This design was run with modified .lib files in place of the original ASAP7 PDK's. Gate delays, capacitances and power were changed (see the excerpt below), so these are not the results of the original ASAP7. The PDK's .lef, .gds and wire RC files are unchanged.

<file path="config.mk">
export PLATFORM = asap7
export DESIGN_NAME = icache
export DESIGN_NICKNAME = d
export VERILOG_FILES = /design/src/rtl/icache.sv
export SDC_FILE = /design/constraint.sdc
export NUM_CORES = 1
export LEC_CHECK = 0
export BUFFER_PORTS_ARGS = -buffer_cell BUFx2_ASAP7_75t_R
export CORE_MARGIN = 1.5
export CORE_UTILIZATION = 46
export CORNER = TC
export DETAILED_ROUTE_END_ITERATION = 10
export GPL_TIMING_DRIVEN = 0
export PLACE_DENSITY = 0.66
export RECOVER_POWER = 50
export SYNTH_ARGS = -nofsm -noshare
export SYNTH_HDL_FRONTEND = slang
export SYNTH_SLANG_ARGS = --single-unit
export TC_NLDM_LIB_FILES = /design/modified/asap7sc7p5t_AO_RVT_TT_nldm_211120.lib /design/modified/asap7sc7p5t_INVBUF_RVT_TT_nldm_220122.lib /design/modified/asap7sc7p5t_OA_RVT_TT_nldm_211120.lib /design/modified/asap7sc7p5t_SIMPLE_RVT_TT_nldm_211120.lib /design/modified/asap7sc7p5t_SEQ_RVT_TT_nldm_220123.lib
export TNS_END_PERCENT = 1
</file>
<file path="constraint.sdc">
# times in ps, capacitances in fF
create_clock -name CLK -period 780 [get_ports CLK]
set_input_delay 156 -clock CLK [delete_from_list [all_inputs] [get_ports CLK]]
set_output_delay 156 -clock CLK [all_outputs]
set_load 1 [all_outputs]
</file>
<file path="src/rtl/icache.sv">
// rtl/icache.sv - direct-mapped, one-word-per-block instruction cache
// Hits are combinational in IDLE; a miss parks in FILL until memory drops iwait.
module icache #(
  parameter int NSETS = 16
) (
  input  logic        CLK,
  input  logic        nRST,
  input  logic        imemREN,
  input  logic [31:0] imemaddr,
  output logic        ihit,
  output logic [31:0] imemload,
  output logic        iREN,
  output logic [31:0] iaddr,
  input  logic        iwait,
  input  logic [31:0] iload,
  input  logic        flush,
  output logic [31:0] miss_cnt
);

  localparam int IB = $clog2(NSETS);
  localparam int TW = 30 - IB;

  typedef enum logic {IDLE, FILL} state_t;

  state_t            state, next_state;
  logic [NSETS-1:0]  valid;
  logic [TW-1:0]     tags [NSETS];
  logic [31:0]       data [NSETS];
  logic [31:0]       miss_addr;
  logic              fill_done;

  logic [IB-1:0]     req_idx, miss_idx;
  logic [TW-1:0]     req_tag, miss_tag;
  logic [1:0]        unused_byte_bits;

  assign req_idx          = imemaddr[IB+1:2];
  assign req_tag          = imemaddr[31:IB+2];
  assign miss_idx         = miss_addr[IB+1:2];
  assign miss_tag         = miss_addr[31:IB+2];
  assign unused_byte_bits = imemaddr[1:0];

  always_comb begin
    next_state = state;
    ihit       = 1'b0;
    imemload   = 32'h0;
    iREN       = 1'b0;
    iaddr      = {imemaddr[31:2], 2'b00};
    fill_done  = 1'b0;
    case (state)
      IDLE: begin
        if (imemREN && !flush) begin
          if (valid[req_idx] && tags[req_idx] == req_tag) begin
            ihit     = 1'b1;
            imemload = data[req_idx];
          end else begin
            next_state = FILL;
          end
        end
      end
      FILL: begin
        iREN  = 1'b1;
        iaddr = miss_addr;
        // flush wins over a completing fill: the returned word is dropped
        if (flush) begin
          next_state = IDLE;
        end else if (!iwait) begin
          fill_done  = 1'b1;
          next_state = IDLE;
        end
      end
      default: next_state = IDLE;
    endcase
  end

  always_ff @(posedge CLK or negedge nRST) begin
    if (!nRST) begin
      state     <= IDLE;
      valid     <= '0;
      miss_addr <= 32'h0;
      miss_cnt  <= 32'h0;
    end else begin
      state <= next_state;
      if (state == IDLE && next_state == FILL)
        miss_addr <= {imemaddr[31:2], 2'b00};
      if (flush)
        valid <= '0;
      else if (fill_done)
        valid[miss_idx] <= 1'b1;
      if (fill_done)
        miss_cnt <= miss_cnt + 32'd1;
    end
  end

  // Tag/data carry no reset; valid alone qualifies their contents.
  always_ff @(posedge CLK) begin
    if (fill_done) begin
      tags[miss_idx] <= miss_tag;
      data[miss_idx] <= iload;
    end
  end

endmodule

</file>
<file path="asap7_excerpts/config.mk">
# Some lines of asap7/config.mk
# The design's config.mk overrides what is set with ?=.
export DONT_USE_CELLS          = *x1p*_ASAP7* *xp*_ASAP7*
export DONT_USE_CELLS          += SDF* ICG*
export IO_PLACER_H             ?= M4
export IO_PLACER_V             ?= M5
export MIN_ROUTING_LAYER       ?= M2
export MIN_CLK_ROUTING_LAYER   ?= M4
export MAX_ROUTING_LAYER       ?= M7
</file>
<file path="asap7_excerpts/tech.lef">
# Some lines of asap7/lef/asap7_tech_1x_201209.lef
LAYER M2
  TYPE ROUTING ;
  DIRECTION HORIZONTAL ;
  WIDTH 0.018 ;
  PITCH 0.045 0.036 ;
END M2
LAYER M3
  TYPE ROUTING ;
  DIRECTION VERTICAL ;
  PITCH 0.036 ;
  WIDTH 0.018 ;
END M3
LAYER M4
  TYPE ROUTING ;
  DIRECTION HORIZONTAL ;
  PITCH 0.048 ;
  WIDTH 0.024 ;
END M4
LAYER M5
  TYPE ROUTING ;
  DIRECTION VERTICAL ;
  PITCH 0.048 ;
  WIDTH 0.024 ;
END M5
LAYER M6
  TYPE ROUTING ;
  DIRECTION HORIZONTAL ;
  PITCH 0.064 ;
  WIDTH 0.032 ;
END M6
LAYER M7
  TYPE ROUTING ;
  DIRECTION VERTICAL ;
  PITCH 0.064 ;
  WIDTH 0.032 ;
  TYPE ROUTING ;
  DIRECTION VERTICAL ;
END M7
# Some lines of asap7/lef/asap7sc7p5t_28_R_1x_220121a.lef
SITE asap7sc7p5t
  CLASS CORE ;
  SIZE 0.054 BY 0.270 ;
END asap7sc7p5t
</file>
<file path="asap7_excerpts/setRC.tcl">
# Some lines of asap7/setRC.tcl
# kohm/um and fF/um, for estimates until the routed wires are extracted.
set_layer_rc -layer M2 -resistance 4.62311E-02 -capacitance 1.84542E-01
set_layer_rc -layer M3 -resistance 3.63251E-02 -capacitance 1.53955E-01
set_layer_rc -layer M4 -resistance 2.03083E-02 -capacitance 1.89434E-01
set_layer_rc -layer M5 -resistance 1.93005E-02 -capacitance 1.71593E-01
set_layer_rc -layer M6 -resistance 1.18619E-02 -capacitance 1.76146E-01
set_layer_rc -layer M7 -resistance 1.25311E-02 -capacitance 1.47030E-01
set_wire_rc -signal -resistance 3.23151E-02 -capacitance 1.73323E-01
set_wire_rc -clock -resistance 5.13971E-02 -capacitance 1.44549E-01
</file>
<file path="asap7_excerpts/modified/cells.lib">
/* modified .lib: these are not the original PDK's values */
/* An excerpt, not the whole library; the values are the modified ones that the flow read. Cells:
   for some kinds of gate, the type with the most total area after synthesis of run 1. Some cells of
   the worst setup path after layout of run 1 are included. Some of that path's arcs have their
   delay table, with only the index points near the path's slews and loads. Where several tables fit
   an arc's edges, the slowest sets its delay; tables that set no delay on this path are left out.
   The other tables are samples, cut to their first index points. Units and nominal conditions, the
   same in each file, are given once. Other cells, attributes and tables are omitted. */
/* /design/modified/asap7sc7p5t_AO_RVT_TT_nldm_211120.lib (modified) */
library (asap7sc7p5t_AO_RVT_TT_nldm_211120) {
  delay_model : table_lookup;
  capacitive_load_unit (1,ff);
  leakage_power_unit : "1pW";
  time_unit : "1ps";
  voltage_unit : "1V";
  nom_voltage : 0.7;
  lu_table_template (delay_template_7x7_x1) {
    variable_1 : input_net_transition;
    variable_2 : total_output_net_capacitance;
  }
  power_lut_template (power_template_7x7_x1) {
    variable_1 : input_transition_time;
    variable_2 : total_output_net_capacitance;
  }
  cell (AO21x1_ASAP7_75t_R) {
    area : 0.08748;
    leakage_power () {
      value : 69.1598;
    }
    pin (Y) {
      direction : output;
      function : "(A1 * A2) + (B)";
      timing () {
        related_pin : "B";
        timing_sense : positive_unate;
        timing_type : combinational;
        when : "(!A1 * A2)";
        cell_fall (delay_template_7x7_x1) {
          index_1 ("10, 20");
          index_2 ("1.44, 2.88");
          values ( \
            "25.8632, 31.2846", \
            "28.4781, 33.9084" \
          );
        }
      }
      internal_power () {
        related_pin : "B";
        when : "(!A1 * !A2)";
        rise_power (power_template_7x7_x1) {
          index_1 ("5, 10");
          index_2 ("0.72, 1.44, 2.88");
          values ( \
            "0.0929862, 0.0967159, 0.0997694", \
            "0.089159, 0.092678, 0.0958438" \
          );
        }
      }
    }
    pin (A1) {
      direction : input;
      capacitance : 0.561585;
    }
    pin (A2) {
      direction : input;
      capacitance : 0.57572;
    }
    pin (B) {
      direction : input;
      capacitance : 0.576444;
    }
  }
}
/* /design/modified/asap7sc7p5t_INVBUF_RVT_TT_nldm_220122.lib (modified) */
library (asap7sc7p5t_INVBUF_RVT_TT_nldm_211120) {
  lu_table_template (delay_template_7x7_x1) {
    variable_1 : input_net_transition;
    variable_2 : total_output_net_capacitance;
  }
  cell (BUFx12f_ASAP7_75t_R) {
    area : 0.26244;
    pin (Y) {
      direction : output;
      function : "A";
      timing () {
        related_pin : "A";
        timing_sense : positive_unate;
        timing_type : combinational;
        cell_fall (delay_template_7x7_x1) {
          index_1 ("5, 10");
          index_2 ("5.76, 11.52, 23.04, 46.08");
          values ( \
            "20.9665, 24.0115, 29.091, 38.0987", \
            "23.3766, 26.4299, 31.5344, 40.5479" \
          );
        }
      }
    }
    pin (A) {
      direction : input;
      capacitance : 2.97546;
    }
  }
  cell (BUFx2_ASAP7_75t_R) {
    area : 0.0729;
    leakage_power () {
      value : 91.4054;
    }
    pin (Y) {
      direction : output;
      function : "A";
    }
    pin (A) {
      direction : input;
      capacitance : 0.678534;
    }
  }
  cell (INVx1_ASAP7_75t_R) {
    area : 0.04374;
    leakage_power () {
      value : 26.091;
    }
    pin (Y) {
      direction : output;
      function : "!A";
      timing () {
        related_pin : "A";
        timing_sense : negative_unate;
        timing_type : combinational;
        cell_rise (delay_template_7x7_x1) {
          index_1 ("5, 10");
          index_2 ("0.72, 1.44, 2.88");
          values ( \
            "5.04222, 7.18411, 11.3701", \
            "6.35053, 8.47961, 12.6384" \
          );
        }
      }
    }
    pin (A) {
      direction : input;
      capacitance : 0.824504;
    }
  }
}
/* /design/modified/asap7sc7p5t_OA_RVT_TT_nldm_211120.lib (modified) */
library (asap7sc7p5t_OA_RVT_TT_nldm_211120) {
  lu_table_template (delay_template_7x7_x1) {
    variable_1 : input_net_transition;
    variable_2 : total_output_net_capacitance;
  }
  cell (OA211x2_ASAP7_75t_R) {
    area : 0.11664;
    leakage_power () {
      value : 123.588;
    }
    pin (Y) {
      direction : output;
      function : "(A1 * B * C) + (A2 * B * C)";
    }
    pin (A1) {
      direction : input;
      capacitance : 0.595472;
    }
    pin (A2) {
      direction : input;
      capacitance : 0.630628;
    }
    pin (B) {
      direction : input;
      capacitance : 0.480451;
    }
    pin (C) {
      direction : input;
      capacitance : 0.493434;
    }
  }
  cell (OA21x2_ASAP7_75t_R) {
    area : 0.10206;
    pin (Y) {
      direction : output;
      function : "(A1 * B) + (A2 * B)";
      timing () {
        related_pin : "B";
        timing_sense : positive_unate;
        timing_type : combinational;
        when : "(A1 * !A2)";
        cell_rise (delay_template_7x7_x1) {
          index_1 ("20, 40");
          index_2 ("2.88, 5.76, 11.52");
          values ( \
            "35.261, 43.0464, 57.4409", \
            "40.2721, 48.1256, 62.5708" \
          );
        }
      }
    }
    pin (A1) {
      direction : input;
      capacitance : 0.676714;
    }
    pin (A2) {
      direction : input;
      capacitance : 0.713567;
    }
    pin (B) {
      direction : input;
      capacitance : 0.698638;
    }
  }
}
/* /design/modified/asap7sc7p5t_SIMPLE_RVT_TT_nldm_211120.lib (modified) */
library (asap7sc7p5t_SIMPLE_RVT_TT_nldm_211120) {
  lu_table_template (delay_template_7x7_x1) {
    variable_1 : input_net_transition;
    variable_2 : total_output_net_capacitance;
  }
  power_lut_template (power_template_7x7_x1) {
    variable_1 : input_transition_time;
    variable_2 : total_output_net_capacitance;
  }
  cell (AND3x1_ASAP7_75t_R) {
    area : 0.08748;
    leakage_power () {
      value : 81.6156;
    }
    pin (Y) {
      direction : output;
      function : "(A * B * C)";
    }
    pin (A) {
      direction : input;
      capacitance : 0.595653;
    }
    pin (B) {
      direction : input;
      capacitance : 0.558545;
    }
    pin (C) {
      direction : input;
      capacitance : 0.557813;
    }
  }
  cell (AND4x1_ASAP7_75t_R) {
    area : 0.10206;
    pin (Y) {
      direction : output;
      function : "(A * B * C * D)";
      timing () {
        related_pin : "B";
        timing_sense : positive_unate;
        timing_type : combinational;
        cell_rise (delay_template_7x7_x1) {
          index_1 ("10, 20");
          index_2 ("0.72, 1.44, 2.88");
          values ( \
            "27.6112, 31.5584, 38.1911", \
            "29.6836, 33.6214, 40.2446" \
          );
        }
      }
    }
    pin (A) {
      direction : input;
      capacitance : 0.600566;
    }
    pin (B) {
      direction : input;
      capacitance : 0.558046;
    }
    pin (C) {
      direction : input;
      capacitance : 0.554797;
    }
    pin (D) {
      direction : input;
      capacitance : 0.573457;
    }
  }
  cell (NAND2x1_ASAP7_75t_R) {
    area : 0.08748;
    leakage_power () {
      value : 89.4108;
    }
    pin (Y) {
      direction : output;
      function : "(!A) + (!B)";
      timing () {
        related_pin : "A";
        timing_sense : negative_unate;
        timing_type : combinational;
        cell_rise (delay_template_7x7_x1) {
          index_1 ("5, 10, 20");
          index_2 ("0.72, 1.44");
          values ( \
            "10.2733, 13.2079", \
            "11.9716, 15.0025", \
            "15.5932, 18.567" \
          );
        }
      }
      internal_power () {
        related_pin : "B";
        rise_power (power_template_7x7_x1) {
          index_1 ("5, 10");
          index_2 ("0.72, 1.44, 2.88");
          values ( \
            "0.170628, 0.177415, 0.182912", \
            "0.163915, 0.169233, 0.175384" \
          );
        }
      }
    }
    pin (A) {
      direction : input;
      capacitance : 1.18822;
    }
    pin (B) {
      direction : input;
      capacitance : 1.1884;
    }
  }
  cell (NOR2x1_ASAP7_75t_R) {
    area : 0.08748;
    leakage_power () {
      value : 51.6996;
    }
    pin (Y) {
      direction : output;
      function : "(!A * !B)";
      timing () {
        related_pin : "A";
        timing_sense : negative_unate;
        timing_type : combinational;
        cell_rise (delay_template_7x7_x1) {
          index_1 ("5, 10, 20");
          index_2 ("0.72, 1.44, 2.88");
          values ( \
            "7.50189, 9.76969, 14.2373", \
            "8.71725, 11.003, 15.4938", \
            "10.6469, 13.1903, 17.7052" \
          );
        }
      }
    }
    pin (A) {
      direction : input;
      capacitance : 0.881197;
    }
    pin (B) {
      direction : input;
      capacitance : 0.895118;
    }
  }
  cell (OR3x1_ASAP7_75t_R) {
    area : 0.08748;
    leakage_power () {
      value : 96.8108;
    }
    pin (Y) {
      direction : output;
      function : "(A) + (B) + (C)";
      timing () {
        related_pin : "A";
        timing_sense : positive_unate;
        timing_type : combinational;
        cell_fall (delay_template_7x7_x1) {
          index_1 ("10, 20");
          index_2 ("0.72, 1.44");
          values ( \
            "19.5535, 22.1783", \
            "21.6488, 24.2673" \
          );
        }
      }
    }
    pin (A) {
      direction : input;
      capacitance : 0.656575;
    }
    pin (B) {
      direction : input;
      capacitance : 0.613899;
    }
    pin (C) {
      direction : input;
      capacitance : 0.614216;
    }
  }
  cell (TIEHIx1_ASAP7_75t_R) {
    area : 0.04374;
    leakage_power () {
      value : 0.534868;
    }
    pin (H) {
      direction : output;
      function : "1";
    }
  }
  cell (XNOR2x2_ASAP7_75t_R) {
    area : 0.16038;
    leakage_power () {
      value : 163.211;
    }
    pin (Y) {
      direction : output;
      function : "(A * B) + (!A * !B)";
      timing () {
        related_pin : "B";
        timing_sense : positive_unate;
        timing_type : combinational;
        when : "A";
        cell_fall (delay_template_7x7_x1) {
          index_1 ("10, 20");
          index_2 ("2.88, 5.76");
          values ( \
            "28.8437, 34.3542", \
            "31.1082, 36.6156" \
          );
        }
      }
    }
    pin (A) {
      direction : input;
      capacitance : 1.17691;
    }
    pin (B) {
      direction : input;
      capacitance : 1.13782;
    }
  }
}
/* /design/modified/asap7sc7p5t_SEQ_RVT_TT_nldm_220123.lib (modified) */
library (asap7sc7p5t_SEQ_RVT_TT_nldm_220123) {
  lu_table_template (delay_template_7x7) {
    variable_1 : input_net_transition;
    variable_2 : total_output_net_capacitance;
  }
  power_lut_template (passive_power_template_7x1) {
    variable_1 : input_transition_time;
  }
  cell (DFFHQNx1_ASAP7_75t_R) {
    area : 0.2916;
    leakage_power () {
      value : 220.548;
    }
    pin (QN) {
      direction : output;
      function : "IQN";
      timing () {
        related_pin : "CLK";
        timing_sense : non_unate;
        timing_type : rising_edge;
        cell_rise (delay_template_7x7) {
          index_1 ("5, 10");
          index_2 ("0.72, 1.44, 2.88");
          values ( \
            "37.0396, 40.8892, 47.159", \
            "38.4029, 42.2569, 48.528" \
          );
        }
      }
    }
    pin (CLK) {
      direction : input;
      capacitance : 0.564936;
      internal_power () {
        when : "(!D * !QN)";
        fall_power (passive_power_template_7x1) {
          index_1 ("5, 10, 20");
          values ( \
            "0.395948, 0.393579, 0.389509" \
          );
        }
      }
    }
    pin (D) {
      direction : input;
      capacitance : 0.664998;
    }
    ff (IQN,IQNN) {
      clocked_on : "CLK";
      next_state : "!D";
    }
  }
}
</file>
The following results are with the modified .lib, not the original.
Cells and area after synthesis of run 1, for the excerpt's cell types
{ "synth_cells_by_type": {"columns": ["lib_cell", "count", "area_um2"], "rows": [
  ["DFFHQNx1", 928, 270.605],
  ["AO21x1", 790, 69.109],
  ["NAND2x1", 621, 54.325],
  ["OA211x2", 356, 41.524],
  ["BUFx2", 471, 34.336],
  ["OA21x2", 321, 32.761],
  ["AND3x1", 365, 31.930],
  ["NOR2x1", 345, 30.181],
  ["INVx1", 416, 18.196],
  ["OR3x1", 127, 11.110],
  ["XNOR2x2", 35, 5.613],
  ["AND4x1", 9, 0.919],
  ["TIEHIx1", 1, 0.044],
  ["other types (27)", 706, 97.088],
  ["all cells", 5491, 697.740]
]} }

Cell delays on the worst setup path of the routed design of run 1
With extracted wires. A load is pins plus wire; the timer also models wire resistance, so a delay can differ from the table's value at that load.
{ "layout_path_start": {"kind": "input -> output", "port_arrival_ps": 156.0} }
{ "layout_arcs": {"columns": ["lib_cell", "arc", "edge_in_out", "wire_delay_in_ps", "in_slew_ps", "output_load_fF", "cell_delay_ps"], "rows": [
  ["BUFx12f", "A -> Y", "fall -> fall", 0.3, 0.8, 16.89, 21.4],
  ["BUFx6f", "A -> Y", "fall -> fall", 5.9, 29.0, 19.42, 43.0],
  ["BUFx6f", "A -> Y", "fall -> fall", 1.4, 38.7, 17.41, 45.2],
  ["OA211x2", "A2 -> Y", "fall -> fall", 3.7, 37.2, 0.80, 48.5],
  ["AO21x1", "B -> Y", "fall -> fall", 0.1, 16.0, 1.70, 28.3],
  ["OR3x1", "A -> Y", "fall -> fall", 0.4, 17.3, 0.70, 21.0],
  ["AO21x1", "A2 -> Y", "fall -> fall", 0.1, 8.5, 1.09, 22.0],
  ["XNOR2x2", "B -> Y", "fall -> fall", 0.1, 13.9, 3.75, 30.8],
  ["AOI21x1", "B -> Y", "fall -> rise", 1.5, 20.2, 0.61, 14.8],
  ["AND4x1", "B -> Y", "rise -> rise", 0.0, 16.4, 1.80, 34.4],
  ["AND5x2", "B -> Y", "rise -> rise", 0.4, 23.1, 20.45, 70.5],
  ["BUFx6f", "A -> Y", "rise -> rise", 13.1, 110.1, 7.53, 49.6],
  ["OA21x2", "B -> Y", "rise -> rise", 2.0, 25.0, 3.06, 36.7],
  ["BUFx3", "A -> Y", "rise -> rise", 0.9, 24.0, 1.17, 27.1]
]} }
{ "layout_path_end": {"t_arrival_ps": 679.2, "t_required_ps": 624.0, "slack_ps": -55.2} }

The following results are with the modified .lib, not the original.
==> summary.md, run 1 <==
| Metric | Value |
|---|---|
| Run status | `finished with violations` |
| Violations in the final reports | `negative setup slack` |
| Yosys top cell area share | `around 39%` |
| Area inside the core boundary | `between 0.0015 and 0.002 mm^2` |
| Netlist area before placement | `around 700 um^2` |
| H-tree depth | `2` |
| WL M4 | `4510 um` |
| M3 wire len | `11,100 um` |
| Dpl hpwl | `approximately 17,000 um` |
| Count leader, synth | `DFFHQNx1_ASAP7_75t_R` |
| Slew Viols, Final | `0` |
| Diode insertion count for antenna repair | `0` |
| Die Ht | `41.9 um` |
| Area taken by multi-input logic gates | `roughly 340 um^2` |
| Arrival @ worst endpoint | `679 ps` |
| Final number of hold-violating endpoints | `0` |
| Worst slew margin relative to its limit | `roughly 13%` |
| Pin count of the biggest net entering global routing | `35` |
| Max IR drop VDD | `2.38 mV` |
| Tightest Pin Transition | `around 280 ps` |
| Commonest cells post-synth | `DFFHQNx1_ASAP7_75t_R, AO21x1_ASAP7_75t_R, NAND2x1_ASAP7_75t_R` |
| Input/output buffers | `157` |
| Post-synthesis sequential area ratio | `a little over two fifths` |
| Post-layout net count | `between 5,000 and 6,000` |
| Class of the tightest hold or removal check | `input pin to asynchronous set/reset pin` |
| Area growth syn-to-layout | `7.87%` |
| Power density over the cells | `roughly 5000 mW/mm^2` |
| Final worst hold slack | `28.0 ps` |
| Global route total overflow | `0` |
| Vias post-DR | `approximately 57,000` |
| Average routed wire per standard cell | `4.01 um` |
| Critical path launch point type | `input pin` |
| Unrepaired setup endpoints after global routing | `yes` |
| Fraction of layout cells with a size suffix above 1 | `a little over 30%` |
| Worst setup margin | `-55.2 ps` |
| Synth area leaders | `DFFHQNx1_ASAP7_75t_R, AO21x1_ASAP7_75t_R, NAND2x1_ASAP7_75t_R, OA211x2_ASAP7_75t_R, BUFx2_ASAP7_75t_R` |
| Register cell area after layout | `~300 um^2` |
| Final setup vio count | `33` |
| Uppermost metal layer occupied by signal nets | `M6` |
| Clock slew seen by the registers of the worst setup and hold paths | `approximately 25 ps` |
| XOR/XNOR share of the synthesized area | `less than 1%` |
| First-pass GRT wire length | `approximately 33,000 um` |
| Syn Inst Count | `between 5,000 and 6,000` |
| Count of non-filler cells in the finished layout | `slightly above 6,000` |
| Num CTS Buffers | `49` |
| Num ports | `167` |
| Leading area contributor after synthesis | `DFFHQNx1_ASAP7_75t_R` |
| Final weighted congestion in routability-driven placement | `0.652` |
| Number of violations of the max-capacitance limit | `0` |
| Sink count of the clock tree | `1,007` |
| Final routed DRC violation total | `0` |
| Count of standard-cell rows | `about 140` |
| CP required | `roughly 620 ps` |
| Fraction of the mapped netlist area in simple logic gates | `between 20% and 30%` |
| Synthesized-area fraction occupied by ao, oa, aoi and oai cells | `25.8%` |
| Clock tree from TritonCTS | `done` |
| Number of library cell types mapped by synthesis | `40` |
| ANT nets after route | `0` |
| Setup CP Type | `input pin to primary output` |
| Predominant post-synthesis flop cell | `DFFHQNx1_ASAP7_75t_R` |
| Buffer depth of the longest clock path | `3` |
| Yosys warns | `1` |
| Peak Freq | `~1.2 GHz` |
| Highest fanout seen on the critical path | `10` |
| Avg Cell Area, Syn | `0.127 um^2` |
| First-pass detailed-route iteration total | `6` |
| M2 wire length | `roughly 8500 um` |
| Post-layout minimum cycle time | `~840 ps` |
| # fillers | `approximately 7,800` |
| Total detailed-routing wirelength | `~25,000 um` |
| Vias/cell | `9.12` |
| CTS Hold Buffers Added | `0` |
| Async set or reset register ratio after synthesis | `7.85%` |
| Worst setup slack before clock tree synthesis | `-135 ps` |
| Final worst-path cycle share | `107%` |
| CTS root buf | `BUFx8_ASAP7_75t_R` |
| Insertion delay to the later sink of the worst-skew pair | `roughly 170 ps` |
| Vias in the first global route | `between 40,000 and 50,000` |
| Endpoint class of the critical path | `primary output` |
| Die X-Extent | `around 42 um` |
| Arithmetic-cell share of the synthesized area counting full adders, half adders and majority gates | `0%` |
| Leakage | `544 nW` |
| Starting density of the core | `approximately 46%` |
| Placed cell count | `~6,100` |
| Area enclosed by the die boundary | `between 0.0015 and 0.002 mm^2` |
| Setup Skew | `22.0 ps` |
| Synthesis-stage register bit count | `around 1,000` |
| Dominant combinational cell family by area after synthesis | `compound AO/OA/AOI/OAI gates` |
| Combined global-route utilization of all metal layers | `around 16%` |
| Detailed Route Iter0 Violations | `between 1,000 and 1,500` |
[repair_timing]
action	CTS	global route
gates cloned	11	0
endpoints found under the setup margin	34	33
setup buffers	14	4
gates resized for setup	204	7
pin swaps	10	3
[cells by family (layout without fill, tap and decap cells)]
family	Yosys count	count (layout)
AO/OA/AOI/OAI	1766	1766
XOR/XNOR	36	36
buffers and inverters	921	1192
flip-flops	1007	1007
other	2	81
AND/OR/NAND/NOR	1759	1761
[layout by cell type (no fill, tap or decap), types with 18 or more instances in the layout]
cell	count
AND2x2_ASAP7_75t_R	230
AND3x1_ASAP7_75t_R	364
AO21x1_ASAP7_75t_R	790
AO21x2_ASAP7_75t_R	18
AO22x1_ASAP7_75t_R	32
AO33x2_ASAP7_75t_R	21
AOI21x1_ASAP7_75t_R	184
BUFx12f_ASAP7_75t_R	21
BUFx16f_ASAP7_75t_R	46
BUFx2_ASAP7_75t_R	568
BUFx3_ASAP7_75t_R	60
BUFx6f_ASAP7_75t_R	32
DFFASRHQNx1_ASAP7_75t_R	79
DFFHQNx1_ASAP7_75t_R	928
INVx1_ASAP7_75t_R	415
NAND2x1_ASAP7_75t_R	621
NOR2x1_ASAP7_75t_R	344
OA211x2_ASAP7_75t_R	356
OA21x2_ASAP7_75t_R	321
OAI21x1_ASAP7_75t_R	23
OR2x2_ASAP7_75t_R	18
OR3x1_ASAP7_75t_R	126
OR4x1_ASAP7_75t_R	18
TIEHIx1_ASAP7_75t_R	79
XNOR2x2_ASAP7_75t_R	35
[layer usage]
metal	vias up	track usage, %
M1	18984	-
M2	31208	37.8
M3	5688	30.8
M4	633	7.74
M5	22	3.05
M6	0	0
M7	-	0
[worst max-delay path, stage by stage]
cell and delay (ps):
BUFx12f_ASAP7_75t_R 21, BUFx6f_ASAP7_75t_R 43, BUFx6f_ASAP7_75t_R 45, OA211x2_ASAP7_75t_R 49, AO21x1_ASAP7_75t_R 28, OR3x1_ASAP7_75t_R 21
AO21x1_ASAP7_75t_R 22, XNOR2x2_ASAP7_75t_R 31, AOI21x1_ASAP7_75t_R 15, AND4x1_ASAP7_75t_R 34, AND5x2_ASAP7_75t_R 71, BUFx6f_ASAP7_75t_R 50
OA21x2_ASAP7_75t_R 37, BUFx3_ASAP7_75t_R 27
[state kept, by name, indices dropped and copies added (netlist names)]
register and cells:
data 512, tags 416, miss_cnt 32, miss_addr 30, valid 16, state 1
[final cells by class]
cell class              count  area share [%]
multi-input cells        3563            45.4
repair buffers            186            1.98
flip-flops and latches   1007            39.9
clock buffers              67            2.32
tie cells                  81           0.471
plain buffers             503            5.75
well taps                 358            1.39
clock inverters            18           0.298
inverters                 418            2.44
[final timing paths]
path,cells past startpoint,end,start,slack (ps)
max,14,imemload[11],imemaddr[2],-55
min,1,miss_cnt[5],nRST,28
max reg2reg,9,tags[6][18],state,212
min reg2reg,1,tags[6][8],tags[6][8],44
max in group asynchronous,3,miss_addr[18],nRST,399
min in group CLK,3,miss_addr[8],imemaddr[8],41
[through the flow]
step	utilization, %	power (mW)	area [um^2]	TNS (ps)
2_1_floorplan	-	2.49	701	0
5_1_grt	50.1	3.79	753	-1506
4_1_cts	50.1	3.68	753	-1135
3_5_place_dp	48.2	2.67	724	-3997
6_report	50.1	3.71	753	-1497
3_3_place_gp	48.1	2.66	723	-4000
[power by group]
part           switching (mW)  internal (mW)  total [mW]
sequential              0.205           1.40        1.61
combinational           0.565          0.500        1.06
clock                   0.642          0.401        1.04
No activity file was read; power rests on OpenSTA's default activity.
==> inputs of run 2 (changes only) <==
--- a/config.mk
+++ b/config.mk
@@ -11,8 +11,9 @@
 export CORNER = TC
 export DETAILED_ROUTE_END_ITERATION = 10
 export GPL_TIMING_DRIVEN = 0
+export MAX_ROUTING_LAYER = M5
 export PLACE_DENSITY = 0.66
-export RECOVER_POWER = 50
+export RECOVER_POWER = 100
 export SYNTH_ARGS = -nofsm -noshare
 export SYNTH_HDL_FRONTEND = slang
 export SYNTH_SLANG_ARGS = --single-unit
The following results are with the modified .lib, not the original.
==> summary.md, run 2 (synthesized netlist as in run 1, its figures left out) <==
| Metric | Value |
|---|---|
| Worst setup margin | `-54.2 ps (+1.01 ps)` |
| Highest fanout seen on the critical path | `10 (unchanged)` |
| Net Sw Frac | `38.0% (about the same)` |
| Violations in the final reports | `negative setup slack` |
| Global route total overflow | `0 (unchanged)` |
| ANT nets after route | `0 (unchanged)` |
| Post-layout net count | `5,877 (-0.017%)` |
| Part of the total power dissipated in the clock network | `28.1% (about the same)` |
| Sink count of the clock tree | `1,007 (unchanged)` |
| Final setup vio count | `34 (+3.0%)` |
| Combined global-route utilization of all metal layers | `21.1% (+4.9 points)` |
| Worst slew margin relative to its limit | `12.4% (-0.26 points)` |
| Num CTS Buffers | `49 (unchanged)` |
| Detailed Route Iter0 Violations | `1,462 (+0.97%)` |
| Final core utilization | `50.1% (about the same)` |
| Endpoint class of the critical path | `primary output` |
| Unrepaired setup endpoints after global routing | `yes` |
| Leakage | `544 nW (about the same)` |
| Commonest non-fill, non-tap cell in the layout | `DFFHQNx1_ASAP7_75t_R` |
| Tightest Pin Transition | `280 ps (+0.824 ps)` |
| Starting density of the core | `46.4% (unchanged)` |
| Num ports | `167 (unchanged)` |
| Area growth syn-to-layout | `7.87% (about the same)` |
| Die X-Extent | `41.9 um (unchanged)` |
| Fraction of layout cells with a size suffix above 1 | `30.8% (about the same)` |
| Portion of total power attributed to sequential cells | `43.2% (about the same)` |
| Buffer depth of the longest clock path | `3 (unchanged)` |
| Slew Viols, Final | `0 (unchanged)` |
| Insertion delay to the later sink of the worst-skew pair | `166 ps (about the same)` |
| Input/output buffers | `157 (unchanged)` |
| Final weighted congestion in routability-driven placement | `0.733 (+12%)` |
| Vias post-DR | `56,540 (+0.0088%)` |
| Setup Skew | `22.1 ps (+0.155 ps)` |
| Number of violations of the max-capacitance limit | `0 (unchanged)` |
| Peak Freq | `1.20 GHz (+0.12%)` |
| First-pass detailed-route iteration total | `5 (-1)` |
| Vias in the first global route | `45,816 (-0.44%)` |
| Largest registers | `data: 512 flops, tags: 416 flops, miss_cnt: 32 flops` |
| Cell-internal power | `2.30 mW (about the same)` |
| Post-layout minimum cycle time | `834 ps (-1.01 ps)` |
| First-pass GRT wire length | `33,100 um (about the same)` |
| Diode insertion count for antenna repair | `0 (unchanged)` |
| Area inside the core boundary | `0.00150 mm^2 (unchanged)` |
| Final worst-path cycle share | `107% (-0.13 points)` |
| Total detailed-routing wirelength | `24,900 um (+0.15%)` |
| Combinational fraction of design power | `28.7% (about the same)` |
| Placed cell count | `6,087 (unchanged)` |
| Number of flip-flops in the largest register | `512 (unchanged)` |
| Final routed DRC violation total | `0 (unchanged)` |
| Psw | `1.41 mW (about the same)` |
| Pin count of the biggest net entering global routing | `35 (unchanged)` |
| Power density over the cells | `4930 mW/mm^2 (about the same)` |
| # fillers | `7,759 (-0.052%)` |
| H-tree depth | `2 (unchanged)` |
| Arrival @ worst endpoint | `678 ps (about the same)` |
| Area enclosed by the die boundary | `0.00176 mm^2 (unchanged)` |
| Most frequent cells in the layout | `DFFHQNx1_ASAP7_75t_R, AO21x1_ASAP7_75t_R, NAND2x1_ASAP7_75t_R` |
| Count of non-filler cells in the finished layout | `6,200 (-0.016%)` |
| CP required | `624 ps (about the same)` |
| Clock tree from TritonCTS | `done` |
| Count of standard-cell rows | `143 (unchanged)` |
| Worst setup slack before clock tree synthesis | `-135 ps (-0.148 ps)` |
| Class of the tightest hold or removal check | `input pin to asynchronous set/reset pin` |
| Final number of hold-violating endpoints | `0 (unchanged)` |
| Setup CP Type | `input pin to primary output` |
| Run status | `finished with violations` |
| Clock slew seen by the registers of the worst setup and hold paths | `27 ps (+2 ps)` |
| Register containing the most flip-flops in the final layout | `data` |
| Max IR drop VDD | `2.37 mV (-0.36%)` |
| Dpl hpwl | `17,300 um (unchanged)` |
| CTS root buf | `BUFx8_ASAP7_75t_R` |
| Critical path launch point type | `input pin` |
| Average routed wire per standard cell | `4.02 um (+0.17%)` |
| Vias/cell | `9.12 (about the same)` |
| Die Ht | `41.9 um (unchanged)` |
run 2: changes by cell type in the layout (fill, tap and decap cells not counted), sizes merged:
cell	previous run	this run
BUF	756	755
run 2: metal layers:
metal  wire length (um)  track usage, %  vias up
M1                    -               -    18982
M7                    0               -        -
M5                  752            3.10        0
M4                 4490            7.54      582
M6                    0               -        0
M2                 8600            38.0    31322
M3                11100            30.8     5654
run 2: final timing paths:
kind	startpoint	end	slack (ps)	cells past startpoint
max in group asynchronous	nRST	miss_addr[12]	400	3
min in group CLK	imemaddr[6]	miss_addr[6]	39	3
worst min register to register	tags[6][8]	tags[6][8]	44	1
worst max register to register	state	tags[6][18]	217	9
worst min-delay path	nRST	miss_cnt[5]	26	1
worst max-delay path	imemaddr[5]	imemload[11]	-54	12
run 2: power groups by stage:
stage / logic, mW / registers [mW] / clock network, mW
after floorplan: 0.858 / 1.63 / 0
after global placement: 1.02 / 1.65 / 0
after detailed placement: 1.02 / 1.65 / 0
after CTS: 1.04 / 1.60 / 1.03
after global routing: 1.10 / 1.62 / 1.07
final: 1.06 / 1.61 / 1.04
run 2: repair_timing:
item                                   4_1_cts  5_1_grt
endpoints found under the hold margin        0        0
cloned                                      11        2
hold buffers                                 0        0
resized for setup                          203       16
pin swaps                                   10        4
setup endpoints to repair                   34       33
setup buffers                               14        1
run 2: layout make-up:
cell class	count	area (um^2)	share of cell area (%)
plain buffers	503	43.3	5.76
tie cells	81	3.54	0.471
clock buffers	67	17.5	2.32
inverters	418	18.4	2.44
repair buffers	185	14.7	1.96
well taps	358	10.4	1.39
flip-flops and latches	1007	301	39.9
multi-input cells	3563	342	45.4
clock inverters	18	2.25	0.298
run 2: through the flow:
stage	hold slack (ps)	setup TNS (ps)	cell area, um^2	power [mW]
4_1_cts	7.63	-1142	752	3.68
6_report	25.9	-1420	753	3.71
2_1_floorplan	42.5	0	701	2.49
5_1_grt	22.1	-1481	753	3.79
3_5_place_dp	44.2	-4002	724	2.67
3_3_place_gp	43.6	-4006	723	2.66
run 2: critical path: stages:
cell and delay (ps):
BUFx2_ASAP7_75t_R 40, BUFx3_ASAP7_75t_R 56, BUFx3_ASAP7_75t_R 57, OAI21x1_ASAP7_75t_R 46, AND3x1_ASAP7_75t_R 32, NOR2x1_ASAP7_75t_R 10, AND4x1_ASAP7_75t_R 28, AND4x1_ASAP7_75t_R 32
AND5x2_ASAP7_75t_R 71, BUFx6f_ASAP7_75t_R 49, OA21x2_ASAP7_75t_R 37, BUFx3_ASAP7_75t_R 28
==> inputs of run 3 (changes only) <==
--- a/config.mk
+++ b/config.mk
@@ -12,7 +12,7 @@
 export DETAILED_ROUTE_END_ITERATION = 10
 export GPL_TIMING_DRIVEN = 0
 export MAX_ROUTING_LAYER = M5
-export PLACE_DENSITY = 0.66
+export PLACE_DENSITY = 0.69
 export RECOVER_POWER = 100
 export SYNTH_ARGS = -nofsm -noshare
 export SYNTH_HDL_FRONTEND = slang
==> constraint.sdc (replaced) <==
# times in ps, capacitances in fF
create_clock -name CLK -period 710 [get_ports CLK]
set_input_delay 142 -clock CLK [delete_from_list [all_inputs] [get_ports CLK]]
set_output_delay 142 -clock CLK [all_outputs]
set_load 1 [all_outputs]
The following results are with the modified .lib, not the original.
==> summary.md, run 3 (synthesized netlist as in run 1, its figures left out) <==
| Metric | Value |
|---|---|
| Leakage | `543 nW (-0.24%)` |
| Average routed wire per standard cell | `3.95 um (-1.6%)` |
| Critical path launch point type | `input pin` |
| Fraction of layout cells with a size suffix above 1 | `30.8% (-0.058 points)` |
| Pwr Total | `4.11 mW (+11%)` |
| Setup Skew | `24.3 ps (+2.16 ps)` |
| Slew Viols, Final | `0 (unchanged)` |
| Largest registers | `data: 512 flops, tags: 416 flops, miss_cnt: 32 flops` |
| Buffer depth of the longest clock path | `3 (unchanged)` |
| Num CTS Buffers | `49 (unchanged)` |
| Post-Place Cell Area | `724 um^2 (about the same)` |
| Final setup vio count | `34 (unchanged)` |
| H-tree depth | `2 (unchanged)` |
| Highest fanout seen on the critical path | `10 (unchanged)` |
| Final worst-path cycle share | `114%` |
| Combined global-route utilization of all metal layers | `20.8% (-0.28 points)` |
| Violations in the final reports | `negative setup slack` |
| CTS root buf | `BUFx8_ASAP7_75t_R` |
| Vias/cell | `9.16 (+0.42%)` |
| Detailed Route Iter0 Violations | `1,638 (+12%)` |
| Startpoint of the worst register-to-register path | `state` |
| Area growth syn-to-layout | `7.80% (about the same)` |
| Register containing the most flip-flops in the final layout | `data` |
| Vias in the first global route | `45,829 (+0.028%)` |
| Worst setup slack before clock tree synthesis | `-161 ps (-26.1 ps)` |
| Register-to-register setup slack | `157 ps (-60 ps)` |
| Total detailed-routing wirelength | `24,500 um (-1.7%)` |
| First-pass detailed-route iteration total | `4 (-1)` |
| Post-layout net count | `5,871 (-0.10%)` |
| Worst setup margin | `-97.0 ps (-42.9 ps)` |
| Clock slew seen by the registers of the worst setup and hold paths | `29 ps (+2 ps)` |
| Number of violations of the max-capacitance limit | `0 (unchanged)` |
| M2 wire length | `8400 um (-2.4%)` |
| Placed cell count | `6,087 (unchanged)` |
| CP required | `568 ps (-56 ps)` |
| Num ports | `167 (unchanged)` |
| Pin count of the biggest net entering global routing | `36 (+2.9%)` |
| Tightest Pin Transition | `266 ps (-14.1 ps)` |
| WL M4 | `4290 um (-4.5%)` |
| Worst slew margin relative to its limit | `16.8% (+4.4 points)` |
| Reg2reg end | `tags[6][23]` |
| Post-layout minimum cycle time | `807 ps` |
| Insertion delay to the later sink of the worst-skew pair | `165 ps (about the same)` |
| Final number of hold-violating endpoints | `0 (unchanged)` |
| Count of non-filler cells in the finished layout | `6,198 (-0.032%)` |
| Sink count of the clock tree | `1,007 (unchanged)` |
| M3 wire len | `11,200 um (+0.98%)` |
| Starting density of the core | `46.4% (unchanged)` |
| Vias post-DR | `56,757 (+0.38%)` |
| Input/output buffers | `157 (unchanged)` |
| Arrival @ worst endpoint | `665 ps (-13 ps)` |
| Post-Layout Inst Area | `752 um^2 (about the same)` |
| Power density over the cells | `5470 mW/mm^2 (+11%)` |
| Final weighted congestion in routability-driven placement | `0.752 (+2.6%)` |
| Number of flip-flops in the largest register | `512 (unchanged)` |
| Count of standard-cell rows | `143 (unchanged)` |
| First-pass GRT wire length | `32,900 um (-0.44%)` |
| ANT nets after route | `0 (unchanged)` |
| Area enclosed by the die boundary | `0.00176 mm^2 (unchanged)` |
| Endpoint class of the critical path | `primary output` |
| Most frequent cells in the layout | `DFFHQNx1_ASAP7_75t_R, AO21x1_ASAP7_75t_R, NAND2x1_ASAP7_75t_R` |
| Area inside the core boundary | `0.00150 mm^2 (unchanged)` |
| Dpl hpwl | `17,100 um (-1.1%)` |
| Final routed DRC violation total | `0 (unchanged)` |
| Die X-Extent | `41.9 um (unchanged)` |
| Global route total overflow | `0 (unchanged)` |
| Worst reg-to-reg path cell count | `9 (unchanged)` |
| Unrepaired setup endpoints after global routing | `yes` |
| Class of the tightest hold or removal check | `input pin to asynchronous set/reset pin` |
| Run status | `finished with violations` |
| Peak Freq | `roughly 1.2 GHz` |
| Clock tree from TritonCTS | `done` |
| Final worst hold slack | `17.6 ps (-8.37 ps)` |
| Max IR drop VDD | `2.79 mV (+17%)` |
| Setup CP Type | `input pin to primary output` |
| Commonest non-fill, non-tap cell in the layout | `DFFHQNx1_ASAP7_75t_R` |
| Diode insertion count for antenna repair | `0 (unchanged)` |
| Die Ht | `41.9 um (unchanged)` |
-- run 3: cell types whose count changed in the layout (fill, tap and decap cells not counted), moves of 2 or more --
cell | previous run | this run
BUFx3_ASAP7_75t_R | 58 | 65
BUFx16f_ASAP7_75t_R | 46 | 51
BUFx2_ASAP7_75t_R | 567 | 559
AND2x4_ASAP7_75t_R | 6 | 1
BUFx4f_ASAP7_75t_R | 14 | 19
BUFx12f_ASAP7_75t_R | 20 | 17
BUFx6f_ASAP7_75t_R | 36 | 24
AND2x2_ASAP7_75t_R | 230 | 234
INVx4_ASAP7_75t_R | 3 | 5
INVx6_ASAP7_75t_R | 2 | 0
BUFx8_ASAP7_75t_R | 11 | 9
INVx2_ASAP7_75t_R | 6 | 8
CKINVDCx11_ASAP7_75t_R | 2 | 0
INVx3_ASAP7_75t_R | 7 | 12
-- run 3: critical path: stages --
cell and delay (ps):
BUFx2_ASAP7_75t_R 50, INVx1_ASAP7_75t_R 44, BUFx3_ASAP7_75t_R 59, OA21x2_ASAP7_75t_R 41
OA21x2_ASAP7_75t_R 37, AOI21x1_ASAP7_75t_R 15, AND4x1_ASAP7_75t_R 31, AND4x1_ASAP7_75t_R 36
AND5x2_ASAP7_75t_R 71, BUFx6f_ASAP7_75t_R 51, OA21x2_ASAP7_75t_R 38, BUFx3_ASAP7_75t_R 27
-- run 3: layout make-up --
| cell class | instances | area (um^2) |
|---|---|---|
| Fill cell | 7698 | 751 |
| Multi-Input combinational cell | 3562 | 342 |
| Sequential cell | 1007 | 301 |
| Buffer | 503 | 42.4 |
| Inverter | 418 | 18.4 |
| Clock buffer | 63 | 18.2 |
| Timing Repair Buffer | 180 | 14.1 |
| Tap cell | 358 | 10.4 |
| Tie cell | 81 | 3.54 |
| Clock inverter | 26 | 2.92 |
-- run 3: worst max-delay path by stage --
stage                            from            to  cells after the start
after global routing      imemaddr[2]  imemload[11]                     15
after global placement    imemaddr[4]  imemload[11]                     14
after detailed placement  imemaddr[4]  imemload[21]                     14
after floorplan           imemaddr[2]  imemload[10]                     14
final                     imemaddr[5]  imemload[30]                     12
after CTS                 imemaddr[2]  imemload[11]                     16
-- run 3: report_power, final --
group | switching (mW) | internal, mW
Clock | 0.716 | 0.465
Combinational | 0.619 | 0.547
Sequential | 0.228 | 1.54
Total | 1.56 | 2.55
-- run 3: through the flow --
step	utilization, %	TNS (ps)
floorplan	-	0
global placement	48.1	-4951
detailed placement	48.2	-4999
CTS	50.1	-2312
global route	50.0	-2819
finish	50.0	-2912
-- run 3: per-layer routing --
layer	up-vias	GRT usage, %	part of all wire [%]
M7	-	-	0
M6	0	-	0
M5	0	2.48	2.6
M4	567	6.29	17
M3	5769	31.2	46
M2	31448	38.1	34
M1	18973	-	-
-- run 3: what timing repair did --
item | in CTS | in global routing
hold buffers | 1 | 0
resized for setup | 197 | 0
endpoints found under the hold margin | 13 | 0
setup endpoints to repair | 34 | 33
cloned | 9 | 0
setup buffers | 12 | 0
pin swaps | 11 | 0
